--- config.mk ---
export PLATFORM = ihp-sg13g2
export DESIGN_NAME = uart_tx_arbiter
export DESIGN_NICKNAME = d
export VERILOG_FILES = /design/src/rtl/uart_pkg.sv /design/src/rtl/rr_pick.sv /design/src/rtl/uart_tx_arbiter.sv
export SDC_FILE = /design/constraint.sdc
export NUM_CORES = 1
export LEC_CHECK = 0
export ABC_AREA = 1
export BUFFER_PORTS_ARGS = -buffer_cell sg13g2_buf_4
export CORE_AREA = 18 18 83 86
export DETAILED_ROUTE_END_ITERATION = 12
export DIE_AREA = 0 0 101 104
export PLACE_DENSITY = 0.84
export SYNTH_ARGS = -nofsm -noshare
export SYNTH_HDL_FRONTEND = slang
export SYNTH_SLANG_ARGS = --single-unit
--- constraint.sdc ---
create_clock -name Clock -period 1.96 [get_ports Clock]
set_input_delay 0.294 -clock Clock [delete_from_list [all_inputs] [get_ports Clock]]
set_output_delay 0.294 -clock Clock [all_outputs]
set_load 0.005 [all_outputs]
--- src/rtl/uart_pkg.sv ---
// Shared definitions for the UART transmit path: arbiter state encoding
// and the default watchdog limit.
package uart_pkg;

    typedef enum logic [1:0] {
        S_IDLE   = 2'd0,
        S_LAUNCH = 2'd1,
        S_WAIT   = 2'd2,
        S_DONE   = 2'd3
    } arb_state_t;

    localparam int unsigned TIMEOUT_DEFAULT = 200000;

endpackage

--- src/rtl/rr_pick.sv ---
// Combinational round-robin priority encoder: returns the first set request
// found searching upward from ptr, wrapping at N-1.
module rr_pick #(
    parameter  int N  = 4,
    localparam int PW = $clog2(N)
) (
    input  logic [N-1:0]  req,
    input  logic [PW-1:0] ptr,
    output logic          valid,
    output logic [PW-1:0] idx
);

    logic [PW:0] cand;

    always_comb begin
        // NOTE: every output and temporary gets a default first, so no path
        // through the loop leaves a value held over (which would infer a latch).
        valid = 1'b0;
        idx   = '0;
        cand  = '0;
        // Walk from the farthest offset down so the nearest hit is written last.
        for (int off = N - 1; off >= 0; off--) begin
            cand = {1'b0, ptr} + (PW + 1)'(off);
            if (cand >= (PW + 1)'(N)) begin
                cand = cand - (PW + 1)'(N);
            end
            if (req[cand[PW-1:0]]) begin
                valid = 1'b1;
                idx   = cand[PW-1:0];
            end
        end
    end

endmodule

--- src/rtl/uart_tx_arbiter.sv ---
// Round-robin arbiter sharing one UART byte transmitter among N requesters.
// Define UART_ARB_TIMEOUT_EN to add a watchdog that aborts a stuck byte.
module uart_tx_arbiter
    import uart_pkg::*;
#(
    parameter int          N       = 4,
    parameter int unsigned TIMEOUT = TIMEOUT_DEFAULT
) (
    input  logic           Clock,
    input  logic           Reset,
    input  logic [N-1:0]   req,
    input  logic [8*N-1:0] req_data,
    output logic [N-1:0]   ack,
    output logic           busy,
    input  logic           uart_ready,
    input  logic           uart_finish,
    output logic           uart_send,
    output logic [7:0]     uart_data,
    output logic           timeout_err
);

    localparam int           PW      = $clog2(N);
    localparam logic [N-1:0] ONE_HOT = {{(N - 1){1'b0}}, 1'b1};

    if (N < 2 || N > 8 || TIMEOUT < 1) begin : g_bad_params
        $error("uart_tx_arbiter: N must be 2..8 and TIMEOUT at least 1");
    end

    arb_state_t    state, state_next;
    logic [PW-1:0] ptr;
    logic [PW-1:0] idx;
    logic          pick_valid;
    logic [PW-1:0] pick_idx;
    logic          wdog_hit;

    rr_pick #(.N(N)) u_pick (
        .req   (req),
        .ptr   (ptr),
        .valid (pick_valid),
        .idx   (pick_idx)
    );

    always_comb begin
        state_next = state;
        case (state)
            S_IDLE:   if (pick_valid && uart_ready) state_next = S_LAUNCH;
            S_LAUNCH: begin
                if (wdog_hit)         state_next = S_DONE;
                else if (!uart_ready) state_next = S_WAIT;
            end
            S_WAIT:   if (uart_finish || wdog_hit) state_next = S_DONE;
            S_DONE:   state_next = S_IDLE;
            default:  state_next = S_IDLE;
        endcase
    end

    always_ff @(posedge Clock or negedge Reset) begin
        // NOTE: non-blocking assignments so every register samples pre-edge values.
        if (!Reset) begin
            state     <= S_IDLE;
            idx       <= '0;
            ptr       <= '0;
            uart_data <= 8'h00;
        end else begin
            state <= state_next;
            if (state == S_IDLE && state_next == S_LAUNCH) begin
                idx       <= pick_idx;
                uart_data <= req_data[{pick_idx, 3'b000} +: 8];
            end
            // Granted source becomes lowest priority for the next round.
            if (state == S_DONE) begin
                ptr <= (idx == PW'(N - 1)) ? '0 : idx + 1'b1;
            end
        end
    end

    assign uart_send = (state == S_LAUNCH);
    assign busy      = (state != S_IDLE);
    assign ack       = (state == S_DONE) ? (ONE_HOT << idx) : '0;

`ifdef UART_ARB_TIMEOUT_EN
    logic [31:0] wdog;
    logic        aborted;
    logic        abort_now;

    assign wdog_hit  = (state == S_LAUNCH || state == S_WAIT) && (wdog == 32'(TIMEOUT - 1));
    // A finish arriving on the expiry cycle wins: the byte completed normally.
    assign abort_now = wdog_hit && !(state == S_WAIT && uart_finish);

    always_ff @(posedge Clock or negedge Reset) begin
        if (!Reset) begin
            wdog    <= '0;
            aborted <= 1'b0;
        end else if (state == S_IDLE) begin
            wdog    <= '0;
            aborted <= 1'b0;
        end else if (state == S_LAUNCH || state == S_WAIT) begin
            wdog <= wdog + 32'd1;
            if (abort_now) aborted <= 1'b1;
        end
    end

    assign timeout_err = (state == S_DONE) && aborted;
`else
    assign wdog_hit    = 1'b0;
    assign timeout_err = 1'b0;
`endif

endmodule

Word level (Yosys, flattened, before mapping)
Index checks and enable logic that the tools add are counted.

word-level totals
  register bits = 14
  latch bits = 0
  bits in writable memories = 0
  bits in read-only memories = 0
  input bits = 40
  word-level logic and storage cells = 57
  memories kept = 0

cells by class
  add/subtract/negate cells = 8
  multipliers = 0
  div/mod/pow operators = 0
  order comparisons = 8
  equal/unequal tests = 5
  shift-type cells = 2
  muxes and demuxes = 26
  bitwise logic cells = 0
  reduce and logical (&&, ||, !) cells = 4

operators by type and width
  kind                 number
  $shiftx 32x6->8      1
  $mux 2               12
  $lt 2x3->1 const B   4
  $ge 3x3->1 const B   3
  $bmux 1 s2           4
  $mux 1               8
  $pmux 2 s4           1
  $sub 2x1->2 const B  4
  $add 2x2->3 const B  2
  $eq 2x2->1 const B   3
  $eq 2x1->1 const B   2
  $mux 4               1
  $shl 1x2->4 const A  1
  $add 2x1->3 const B  1
  $ge 2x3->1 const B   1
  $add 2x1->2 const B  1
  $logic_and 1x1->1    2
  $logic_not 2->1      1
  $reduce_bool 2->1    1

Longest topological paths before layout
Gate-level depths: netlist of the first run.

  depth in word-level cells = 14
  mapped depth = 16
  depth with buffers taken out = 14

Cells and area by module
A second synthesis of the first run with hierarchy kept.

second synthesis, totals
  cells, all modules = 189
  area, all modules = 2,153.7 um^2

by module, submodules not included
  module           instances  cells an instance  area an instance (um^2)  seq. area each (um^2)
  uart_tx_arbiter  1          151                1,752.7                  685.8
  rr_pick          1          38                 401.0                    0.0

Worst setup path after synthesis of the first run
OpenSTA, ideal clock, no wires.

  kind = input-to-reg
  start = in req[3]
  end = reg uart_data[7]
  library setup time = 0.119 ns
  arrival = 1.093 ns
  data required time = 1.841 ns
  setup slack = 0.747 ns
  stages = 13
  buffers on the path = 2
  cell sequence = nand2_1 -> nand3_1 -> nand2_1 -> nand2_2 -> nand3_1 -> buf_8 -> nand2_2 -> buf_8 -> nand2b_2 -> nand3_1 -> nand2_1 -> nand2_1 -> nand2_1

between the ends
  cells in the longest elaborated chain, start to end = 11
  elaborated cells between the ends (all ways) = 22
  classes of those cells = eq/ne: 1; shift: 1; mux: 18; reduce/logical: 2

RTL lines
  element                       line                   text
  from (decl)                   uart_tx_arbiter.sv:11  input logic [N-1:0] req,
  $bmux 1 s2                    rr_pick.sv:27          if (req[cand[PW-1:0]]) begin
  $mux 1 (implied by the code)  rr_pick.sv:27
  $mux 1 (4 in series)          rr_pick.sv:27
  $logic_and 1x1->1             uart_tx_arbiter.sv:46  S_IDLE: if (pick_valid && uart_ready) state_next = S_LAUNCH;
  $mux 2                        uart_tx_arbiter.sv:46
  $pmux 2 s4                    uart_tx_arbiter.sv:45  case (state)
  $eq 2x1->1                    uart_tx_arbiter.sv:66  if (state == S_IDLE && state_next == S_LAUNCH) begin
  $logic_and 1x1->1             uart_tx_arbiter.sv:66
  to (signal assigned)          uart_tx_arbiter.sv:68  uart_data <= req_data[{pick_idx, 3'b000} +: 8];
  to (decl)                     uart_tx_arbiter.sv:18  output logic [7:0] uart_data,

Several ways; a longest one is shown, not always the timed one. The select of a mux whose other input is x is not followed.
A chain may end at the register's enable or synchronous reset.

Worst setup path in the final report of the first run
  start = reg ptr[0]
  end = reg uart_data[2]

between the ends
  cells in the longest elaborated chain, start to end = 14
  elaborated cells between the ends (all ways) = 37
  classes of those cells = add/sub: 7; order compare: 4; eq/ne: 1; shift: 1; mux: 22; reduce/logical: 2

RTL lines
  element                                           line                          text
  from (decl)                                       uart_tx_arbiter.sv:30         logic [PW-1:0] ptr;
  from (signal assigned)                            uart_tx_arbiter.sv:72         ptr <= (idx == PW'(N - 1)) ? '0 : idx + 1'b1;
  $add 2x2->3                                       rr_pick.sv:23                 cand = {1'b0, ptr} + (PW + 1)'(off);
  $ge 3x3->1 / $sub 2x1->2 (equally long branches)  rr_pick.sv:24, rr_pick.sv:25
  $mux 2                                            rr_pick.sv:24                 if (cand >= (PW + 1)'(N)) begin
  $bmux 1 s2                                        rr_pick.sv:27
  $mux 1 (implied by the code)                      rr_pick.sv:27
  $mux 1 (4 in series)                              rr_pick.sv:27
  $logic_and 1x1->1                                 uart_tx_arbiter.sv:46
  $mux 2                                            uart_tx_arbiter.sv:46
  $pmux 2 s4                                        uart_tx_arbiter.sv:45
  $eq 2x1->1                                        uart_tx_arbiter.sv:66
  $logic_and 1x1->1                                 uart_tx_arbiter.sv:66

Several ways; a longest one is shown, not always the timed one. The select of a mux whose other input is x is not followed.

==> results.tsv, run 1 <==
stage	metric	value	unit
status	status	completed	
power	Peak supply drop	8580	uV
cells_and_area	Final Core Density	71.2	%
synthesis	synth top area cells	dfrbpq_1 (32%), nand3_1 (16%), nand2_1 (15%)	
floorplanning	Die Width	101	um
place	Placer Congestion	0.545	
global_routing	vias in the first global route	1309	
setup_path	critical path capture point	uart_data[2]	
global_routing	total gr overflow	0	
routing	First-pass DRT Iterations	4	
synthesis	synthesized area	0.00217	mm^2
hold_path	Hold Crit Class	flip-flop to flip-flop	
routing	Metal3 WL	2080	um
sta	final hold vios	0	
setup_path	crit path from	ptr[0]	
synthesis	Cells after Synth	184	
setup_path	CP arrival	1770	ps
cells_and_area	Final #Nets	286	
power	sequential power share	35.0	%
place	area post-placement	0.00291	mm^2
power	pwr/cell area	619	mW/mm^2
sta	Tightest Pin Transition	273	ps
synthesis	most frequent cell after synthesis	nand2_1	
setup_path	origin of the critical flop-to-flop path	ptr[0]	
sta	TNS Setup	0	ps
sta	Tmin final	1710	ps
sta	max frequency	585	MHz
synthesis	Syn Nets	224	
cells_and_area	area delta synth->final	35.5	%
clock_network	Hold-fix buffers, CTS	0	
synthesis	Ys Warns	1	
run	Max Cap Viol	0	
routing	WL Metal2	2960	um
clock_network	Reg clk slew, reported paths	70	ps
floorplanning	Core Region	0.00413	mm^2
routing	Metal4 wire length	97	um
floorplanning	row count	17	
floorplanning	IO Pins	55	
routing	Avg WL per Cell	21.1	um
setup_path	R2R Setup Slk	250	ps
global_routing	gr usage total	6.97	%
synthesis	leading area contributor after synthesis	dfrbpq_1	
floorplanning	Initial Utilization	52.5	%
cells_and_area	diodes inserted	0	
clock_network	Root Buffer	buf_2	
setup_path	Worst EP required	2020	ps
routing	Residual DRC	0	
routing	drt total wl	5150	um
setup_path	CP startpoint kind	flip-flop	
sta	Final period util	87.3	%
routing	Starting DRT DRC Count	72	
clock_network	Worst-Skew Late Latency	170	ps
cells_and_area	post-route cell area	0.00294	mm^2
clock_network	Max clock buf depth	2	
synthesis	register area share after synthesis	31.6	%
sta	final setup fails	0	
global_routing	first-pass GRT wire length	8270	um
sta	Slew HR	89.1	%
place	I/O Buffers	53	
routing	DR vias	1305	
power	Sw Ratio	41.4	%
cells_and_area	share of cells above drive strength 1	32.8	%
synthesis	syn avg cell area	11.8	um^2
place	DP Wirelength	4480	um
sta	Slew Limit Fails	0	
power	Switch Pwr	0.000753	W
routing	vias per cell	5.35	
setup_path	WS Path Type	flip-flop to flip-flop	
sta	RSZ-0062 raised after global routing	no	
clock_network	total clock buffers created by CTS	3	
clock_network	CTS Sinks	14	
floorplanning	Tap Count	0	
routing	Final ANT Viol Nets	0	
setup_path	r2r endpoint	uart_data[2]	
setup_path	Critical Path End Type	flip-flop	
power	Comb pwr share	60.4	%
floorplanning	die height	104	um
synthesis	Synth cell types	20	
clock_network	Setup Buffers After CTS	0	
setup_path	R2R depth	13	
synthesis	FF+latch count, synth	14	
clock_network	TritonCTS clock tree	done	
floorplanning	die area	0.0105	mm^2
synthesis	Most used DFF post-synth	dfrbpq_1	
global_routing	largest net degree at the start of global routing	9	
sta	max-fanout violation count	0	
sta	clock skew	4.36	ps
clock_network	CTS-repair resized insts	0	
power	Internal	0.00107	W
cells_and_area	fill count	218	
synthesis	most frequent cells after synthesis	nand2_1 (45), nand3_1 (39), inv_1 (26), dfrbpq_1 (14), nand2_2 (14)	
power	Leakage	95.7	nW
synthesis	Synth top area share	31.6	%
clock_network	H-tree depth	1	
place	Placement Setup Slack	273	ps
setup_path	CP Max Fanout	8	
global_routing	initial antenna violation count	0	
sta	min setup slack post-route	249	ps
power	Clk pwr share	4.6	%
routing by layer:
layer   vias to the layer above  part of all wire (%)  GRT usage [%]
Metal1                      702                     -              -
Metal2                      576                    58           19.9
Metal3                       27                    40           9.56
Metal4                        0                   1.9              0
Metal5                        -                     0              0
flip-flops by register name, summed over array words and instances (netlist names):
signal and count:
state 2, ptr 2, uart_data 8, idx 2
power by group through the flow:
stage / registers, W / clock network, W / logic, W
2_1_floorplan: 0.000628 / 0 / 0.000806
3_3_place_gp: 0.000644 / 0 / 0.00105
5_1_grt: 0.000648 / 0.0000935 / 0.00125
4_1_cts: 0.000638 / 0.0000851 / 0.00110
6_report: 0.000637 / 0.0000833 / 0.00110
3_5_place_dp: 0.000644 / 0 / 0.00110
critical path, stage by stage (launching register included):
cell,delay (ps)
dfrbpq_1,220
buf_1,180
nand2_1,150
nand3_1,80
nand2_1,70
nand2_2,50
nand3_1,230
nand2_2,110
buf_1,200
nand2b_1,90
nand3_1,50
nand2_1,70
nand2_1,50
nand2_1,50
cell type report:
cell class	count	area (um^2)	area share, %
Sequential cell	14	686	23.3
Inverter	27	152	5.18
Timing Repair Buffer	64	849	28.9
Multi-Input combinational cell	135	1220	41.5
Tie cell	1	7.26	0.247
Clock buffer	3	27.2	0.925
cells in the final DEF, fill, tap and decap left out, drive strengths merged:
| cell | count |
|---|---|
| a21oi | 3 |
| a22oi | 1 |
| buf | 67 |
| dfrbpq | 14 |
| inv | 27 |
| nand2 | 59 |
| nand2b | 18 |
| nand3 | 39 |
| nand4 | 1 |
| nor2 | 7 |
| nor3 | 2 |
| o21ai | 3 |
| tielo | 1 |
| xnor2 | 1 |
| xor2 | 1 |
through the flow:
step                power (W)  std cells  hold slack, ps
CTS                   0.00182        244             299
global route          0.00199        244             307
finish                0.00182        244             296
floorplan             0.00143        184             262
global placement      0.00169        241             273
detailed placement    0.00174        241             277
worst min-delay path by stage:
stage	endpoint	start	cells after the start
finish	state[1]	state[0]	1
global route	state[0]	uart_ready	3
CTS	state[1]	state[0]	1
detailed placement	state[1]	state[0]	1
global placement	state[1]	state[0]	1
floorplan	state[1]	state[0]	1
logic make-up (layout without fill, tap and decap cells):
kind of cell	after synthesis	count (layout)	share of synthesized area (%)
compound gates	7	7	3.01
buf+inv	34	94	11.9
xor+xnor	2	2	1.34
flops	14	14	31.6
simple gates	126	126	51.8
other cells	1	1	0.334
No activity file was read; power rests on OpenSTA's default activity.
==> inputs of run 2 (changes only) <==
Settings changed: ABC_AREA 1 to 0, CORE_AREA 18 18 83 86 to 18 18 88 91, DIE_AREA 0 0 101 104 to 0 0 106 109, PLACE_DENSITY 0.84 to 0.72.
==> run 2 against run 1 <==
Via count up 3.8%. Synthesized cell count down 18%. Critical path type unchanged. Setup slack better by 370 ps. Largest cell class unchanged. Critical path depth down 6. Combinational power down 45%. Largest power group is now registers. Worst hold slack better by 6.9 ps. Routed wire length up 8.5%. Core utilization down 14 points. Synthesized area down 3.2%.
==> results.tsv, run 2 <==
stage	metric	value	unit	change
setup_path	CP Max Fanout	8		unchanged
floorplanning	Core Region	0.00500	mm^2	was 0.00413 mm^2
floorplanning	Initial Utilization	42.0	%	was 52.5%
sta	max frequency	748	MHz	was 585 MHz
synthesis	most frequent cells after synthesis	nand4_1 (32), nand2_1 (20), dfrbpq_1 (14), nor2b_1 (12), a21o_1 (10)		was nand2_1 (45), nand3_1 (39), inv_1 (26), dfrbpq_1 (14), nand2_2 (14)
routing	Avg WL per Cell	26.7	um	was 21.1 um
power	pwr/cell area	473	mW/mm^2	was 619 mW/mm^2
cells_and_area	Final #Nets	251		was 286
synthesis	Most used DFF post-synth	dfrbpq_1		unchanged
sta	final hold vios	0		unchanged
clock_network	TritonCTS clock tree	done		unchanged
sta	max-fanout violation count	0		unchanged
global_routing	largest net degree at the start of global routing	9		unchanged
clock_network	CTS Sinks	14		unchanged
sta	Final period util	68.2	%	was 87.3%
clock_network	Hold-fix buffers, CTS	0		unchanged
global_routing	vias in the first global route	1426		was 1309
setup_path	cell family with most CP delay	simple AND/OR/NAND/NOR gates		unchanged
routing	First-pass DRT Iterations	4		unchanged
setup_path	worst path bufs/invs	2		unchanged
clock_network	Max clock buf depth	2		unchanged
synthesis	Syn Nets	191		was 224
sta	final setup fails	0		unchanged
cells_and_area	area delta synth->final	35.8	%	was 35.5%
synthesis	Synth cell types	28		was 20
global_routing	total gr overflow	0		unchanged
synthesis	leading area contributor after synthesis	dfrbpq_1		unchanged
synthesis	most frequent cell after synthesis	nand4_1		was nand2_1
place	Placer Congestion	0.561		was 0.545
floorplanning	die height	109	um	was 104 um
global_routing	initial antenna violation count	0		unchanged
routing	drt total wl	5580	um	was 5150 um
synthesis	register area share after synthesis	32.6	%	was 31.6%
synthesis	FF+latch count, synth	14		unchanged
clock_network	Setup Buffers After CTS	0		unchanged
setup_path	WS Path Type	flip-flop to flip-flop		unchanged
routing	vias per cell	6.48		was 5.35
place	Placement Setup Slack	512	ps	was 273 ps
cells_and_area	diodes inserted	0		unchanged
global_routing	first-pass GRT wire length	9190	um	was 8270 um
clock_network	H-tree depth	1		unchanged
synthesis	synthesized area	0.00210	mm^2	was 0.00217 mm^2
place	Placed Cells incl. Taps	206		was 241
cells_and_area	most frequent cells in the layout	buf_4 (56), nand4_1 (32), nand2_1 (20)		was buf_4 (53), nand2_1 (45), nand3_1 (39)
place	DP Wirelength	4820	um	was 4480 um
cells_and_area	max FFs per register	8		unchanged
sta	Slew HR	87.9	%	was 89.1%
cells_and_area	share of cells above drive strength 1	29.2	%	was 32.8%
synthesis	Synth top area share	32.6	%	was 31.6%
floorplanning	die area	0.0116	mm^2	was 0.0105 mm^2
clock_network	Worst-Skew Late Latency	170	ps	about the same
routing	Final ANT Viol Nets	0		unchanged
global_routing	gr usage total	6.98	%	was 6.97%
floorplanning	Tap Count	0		unchanged
synthesis	syn avg cell area	13.9	um^2	was 11.8 um^2
power	Leakage	152	nW	was 95.7 nW
run	Max Cap Viol	0		unchanged
sta	min setup slack post-route	624	ps	was 249 ps
routing	DR vias	1355		was 1305
synthesis	Cells after Synth	151		was 184
clock_network	CTS-repair resized insts	0		unchanged
sta	RSZ-0062 raised after global routing	no		unchanged
cells_and_area	Top reg by flops	uart_data		unchanged
sta	TNS Setup	0	ps	unchanged
setup_path	CP max stage cell	dfrbpq_1		was nand3_1
setup_path	Worst EP required	2020	ps	about the same
floorplanning	row count	19		was 17
synthesis	Ys Warns	1		unchanged
sta	clock skew	3.41	ps	was 4.36 ps
floorplanning	Die Width	106	um	was 101 um
hold_path	Hold Crit Class	primary input to flip-flop		was flip-flop to flip-flop
sta	Slew Limit Fails	0		unchanged
synthesis	synth top area cells	dfrbpq_1 (33%), nand4_1 (17%), nand2_1 (6.9%)		was dfrbpq_1 (32%), nand3_1 (16%), nand2_1 (15%)
sta	Tmin final	1340	ps	was 1710 ps
sta	Tightest Pin Transition	303	ps	was 273 ps
place	I/O Buffers	53		unchanged
routing	Starting DRT DRC Count	87		was 72
clock_network	total clock buffers created by CTS	3		unchanged
cells_and_area	leading cell type in the layout, fill and taps excluded	buf_4		unchanged
routing	Residual DRC	0		unchanged
setup_path	Critical Path End Type	flip-flop		unchanged
clock_network	Reg clk slew, reported paths	50	ps	was 70 ps
setup_path	CP startpoint kind	flip-flop		unchanged
clock_network	Root Buffer	buf_4		was buf_2
setup_path	Critical Path, Cell by Cell	nand2_2 > a221oi_1 > nand2b_2 > buf_1 > buf_1 > nand4_1 > nand4_1		was buf_1 > nand2_1 > nand3_1 > nand2_1 > nand2_2 > nand3_1 > nand2_2 > buf_1 > nand2b_1 > nand3_1 > nand2_1 > nand2_1 > nand2_1
floorplanning	IO Pins	55		unchanged
cells_and_area	fill count	294		was 218
setup_path	CP arrival	1390	ps	was 1770 ps
power	Peak supply drop	4140	uV	was 8580 uV
status	status	completed		unchanged
cells_and_area	Layout Cells excl Fill	209		was 244
setup_path	slowest stage delay, CP	230	ps	about the same
==> run 2: kinds of logic (layout without fill, tap and decap cells) <==
family                 count (synthesis)  count (layout)  share of synthesized area, %
buffers and inverters                 19              77                          9.59
other                                  1               1                         0.345
flip-flops                            14              14                          32.6
multiplexers                           1               1                         0.864
AND/OR/NAND/NOR                       88              88                          40.2
XOR/XNOR                               1               1                         0.691
AO/OA/AOI/OAI                         27              27                          15.7
==> run 2: area by class of cell <==
class                           count  area, um^2  share of cell area, %
Clock buffer                        3        43.5                   1.53
Multi-Input combinational cell    117        1210                   42.3
Timing Repair Buffer               68         878                   30.8
Sequential cell                    14         686                   24.0
Inverter                            6        32.7                   1.14
Tie cell                            1        7.26                  0.254
==> run 2: per-layer routing <==
metal,vias to the layer above,routed length [um],track usage [%]
Metal1,690,-,-
Metal2,605,2940,18.6
Metal3,60,2340,10.2
Metal4,0,294,0
Metal5,-,0,0
==> run 2: path summary, 6_finish.rpt <==
kind,from,endpoint,slack (ps),depth (start not counted)
min,uart_finish,state[0],300,3
min in group asynchronous,Reset,uart_data[5],320,1
max in group asynchronous,Reset,ptr[0],1350,2
max reg2reg,ptr[1],uart_data[0],620,7
min reg2reg,ptr[0],ptr[0],320,2
max,ptr[1],uart_data[0],620,7
==> run 2: power by group <==
group / switching, W / internal [W] / total, W
combinational: 0.000309 / 0.000295 / 0.000604
clock: 0.0000562 / 0.0000565 / 0.000113
sequential: 0.0000661 / 0.000568 / 0.000634
==> run 2: tightest hold or removal path: stages <==
cell and delay [ps]:
buf_4 60, nand2_1 30, o21ai_1 50
==> run 2: metrics by stage <==
step           power, W  hold slack [ps]  cell area [um^2]  utilization [%]
3_5_place_dp    0.00125              316              2810             56.2
5_1_grt         0.00145              297              2850             57.1
4_1_cts         0.00136              302              2850             57.1
6_report        0.00135              303              2850             57.1
2_1_floorplan   0.00103              282              2100                -
3_3_place_gp    0.00122              308              2810             56.2
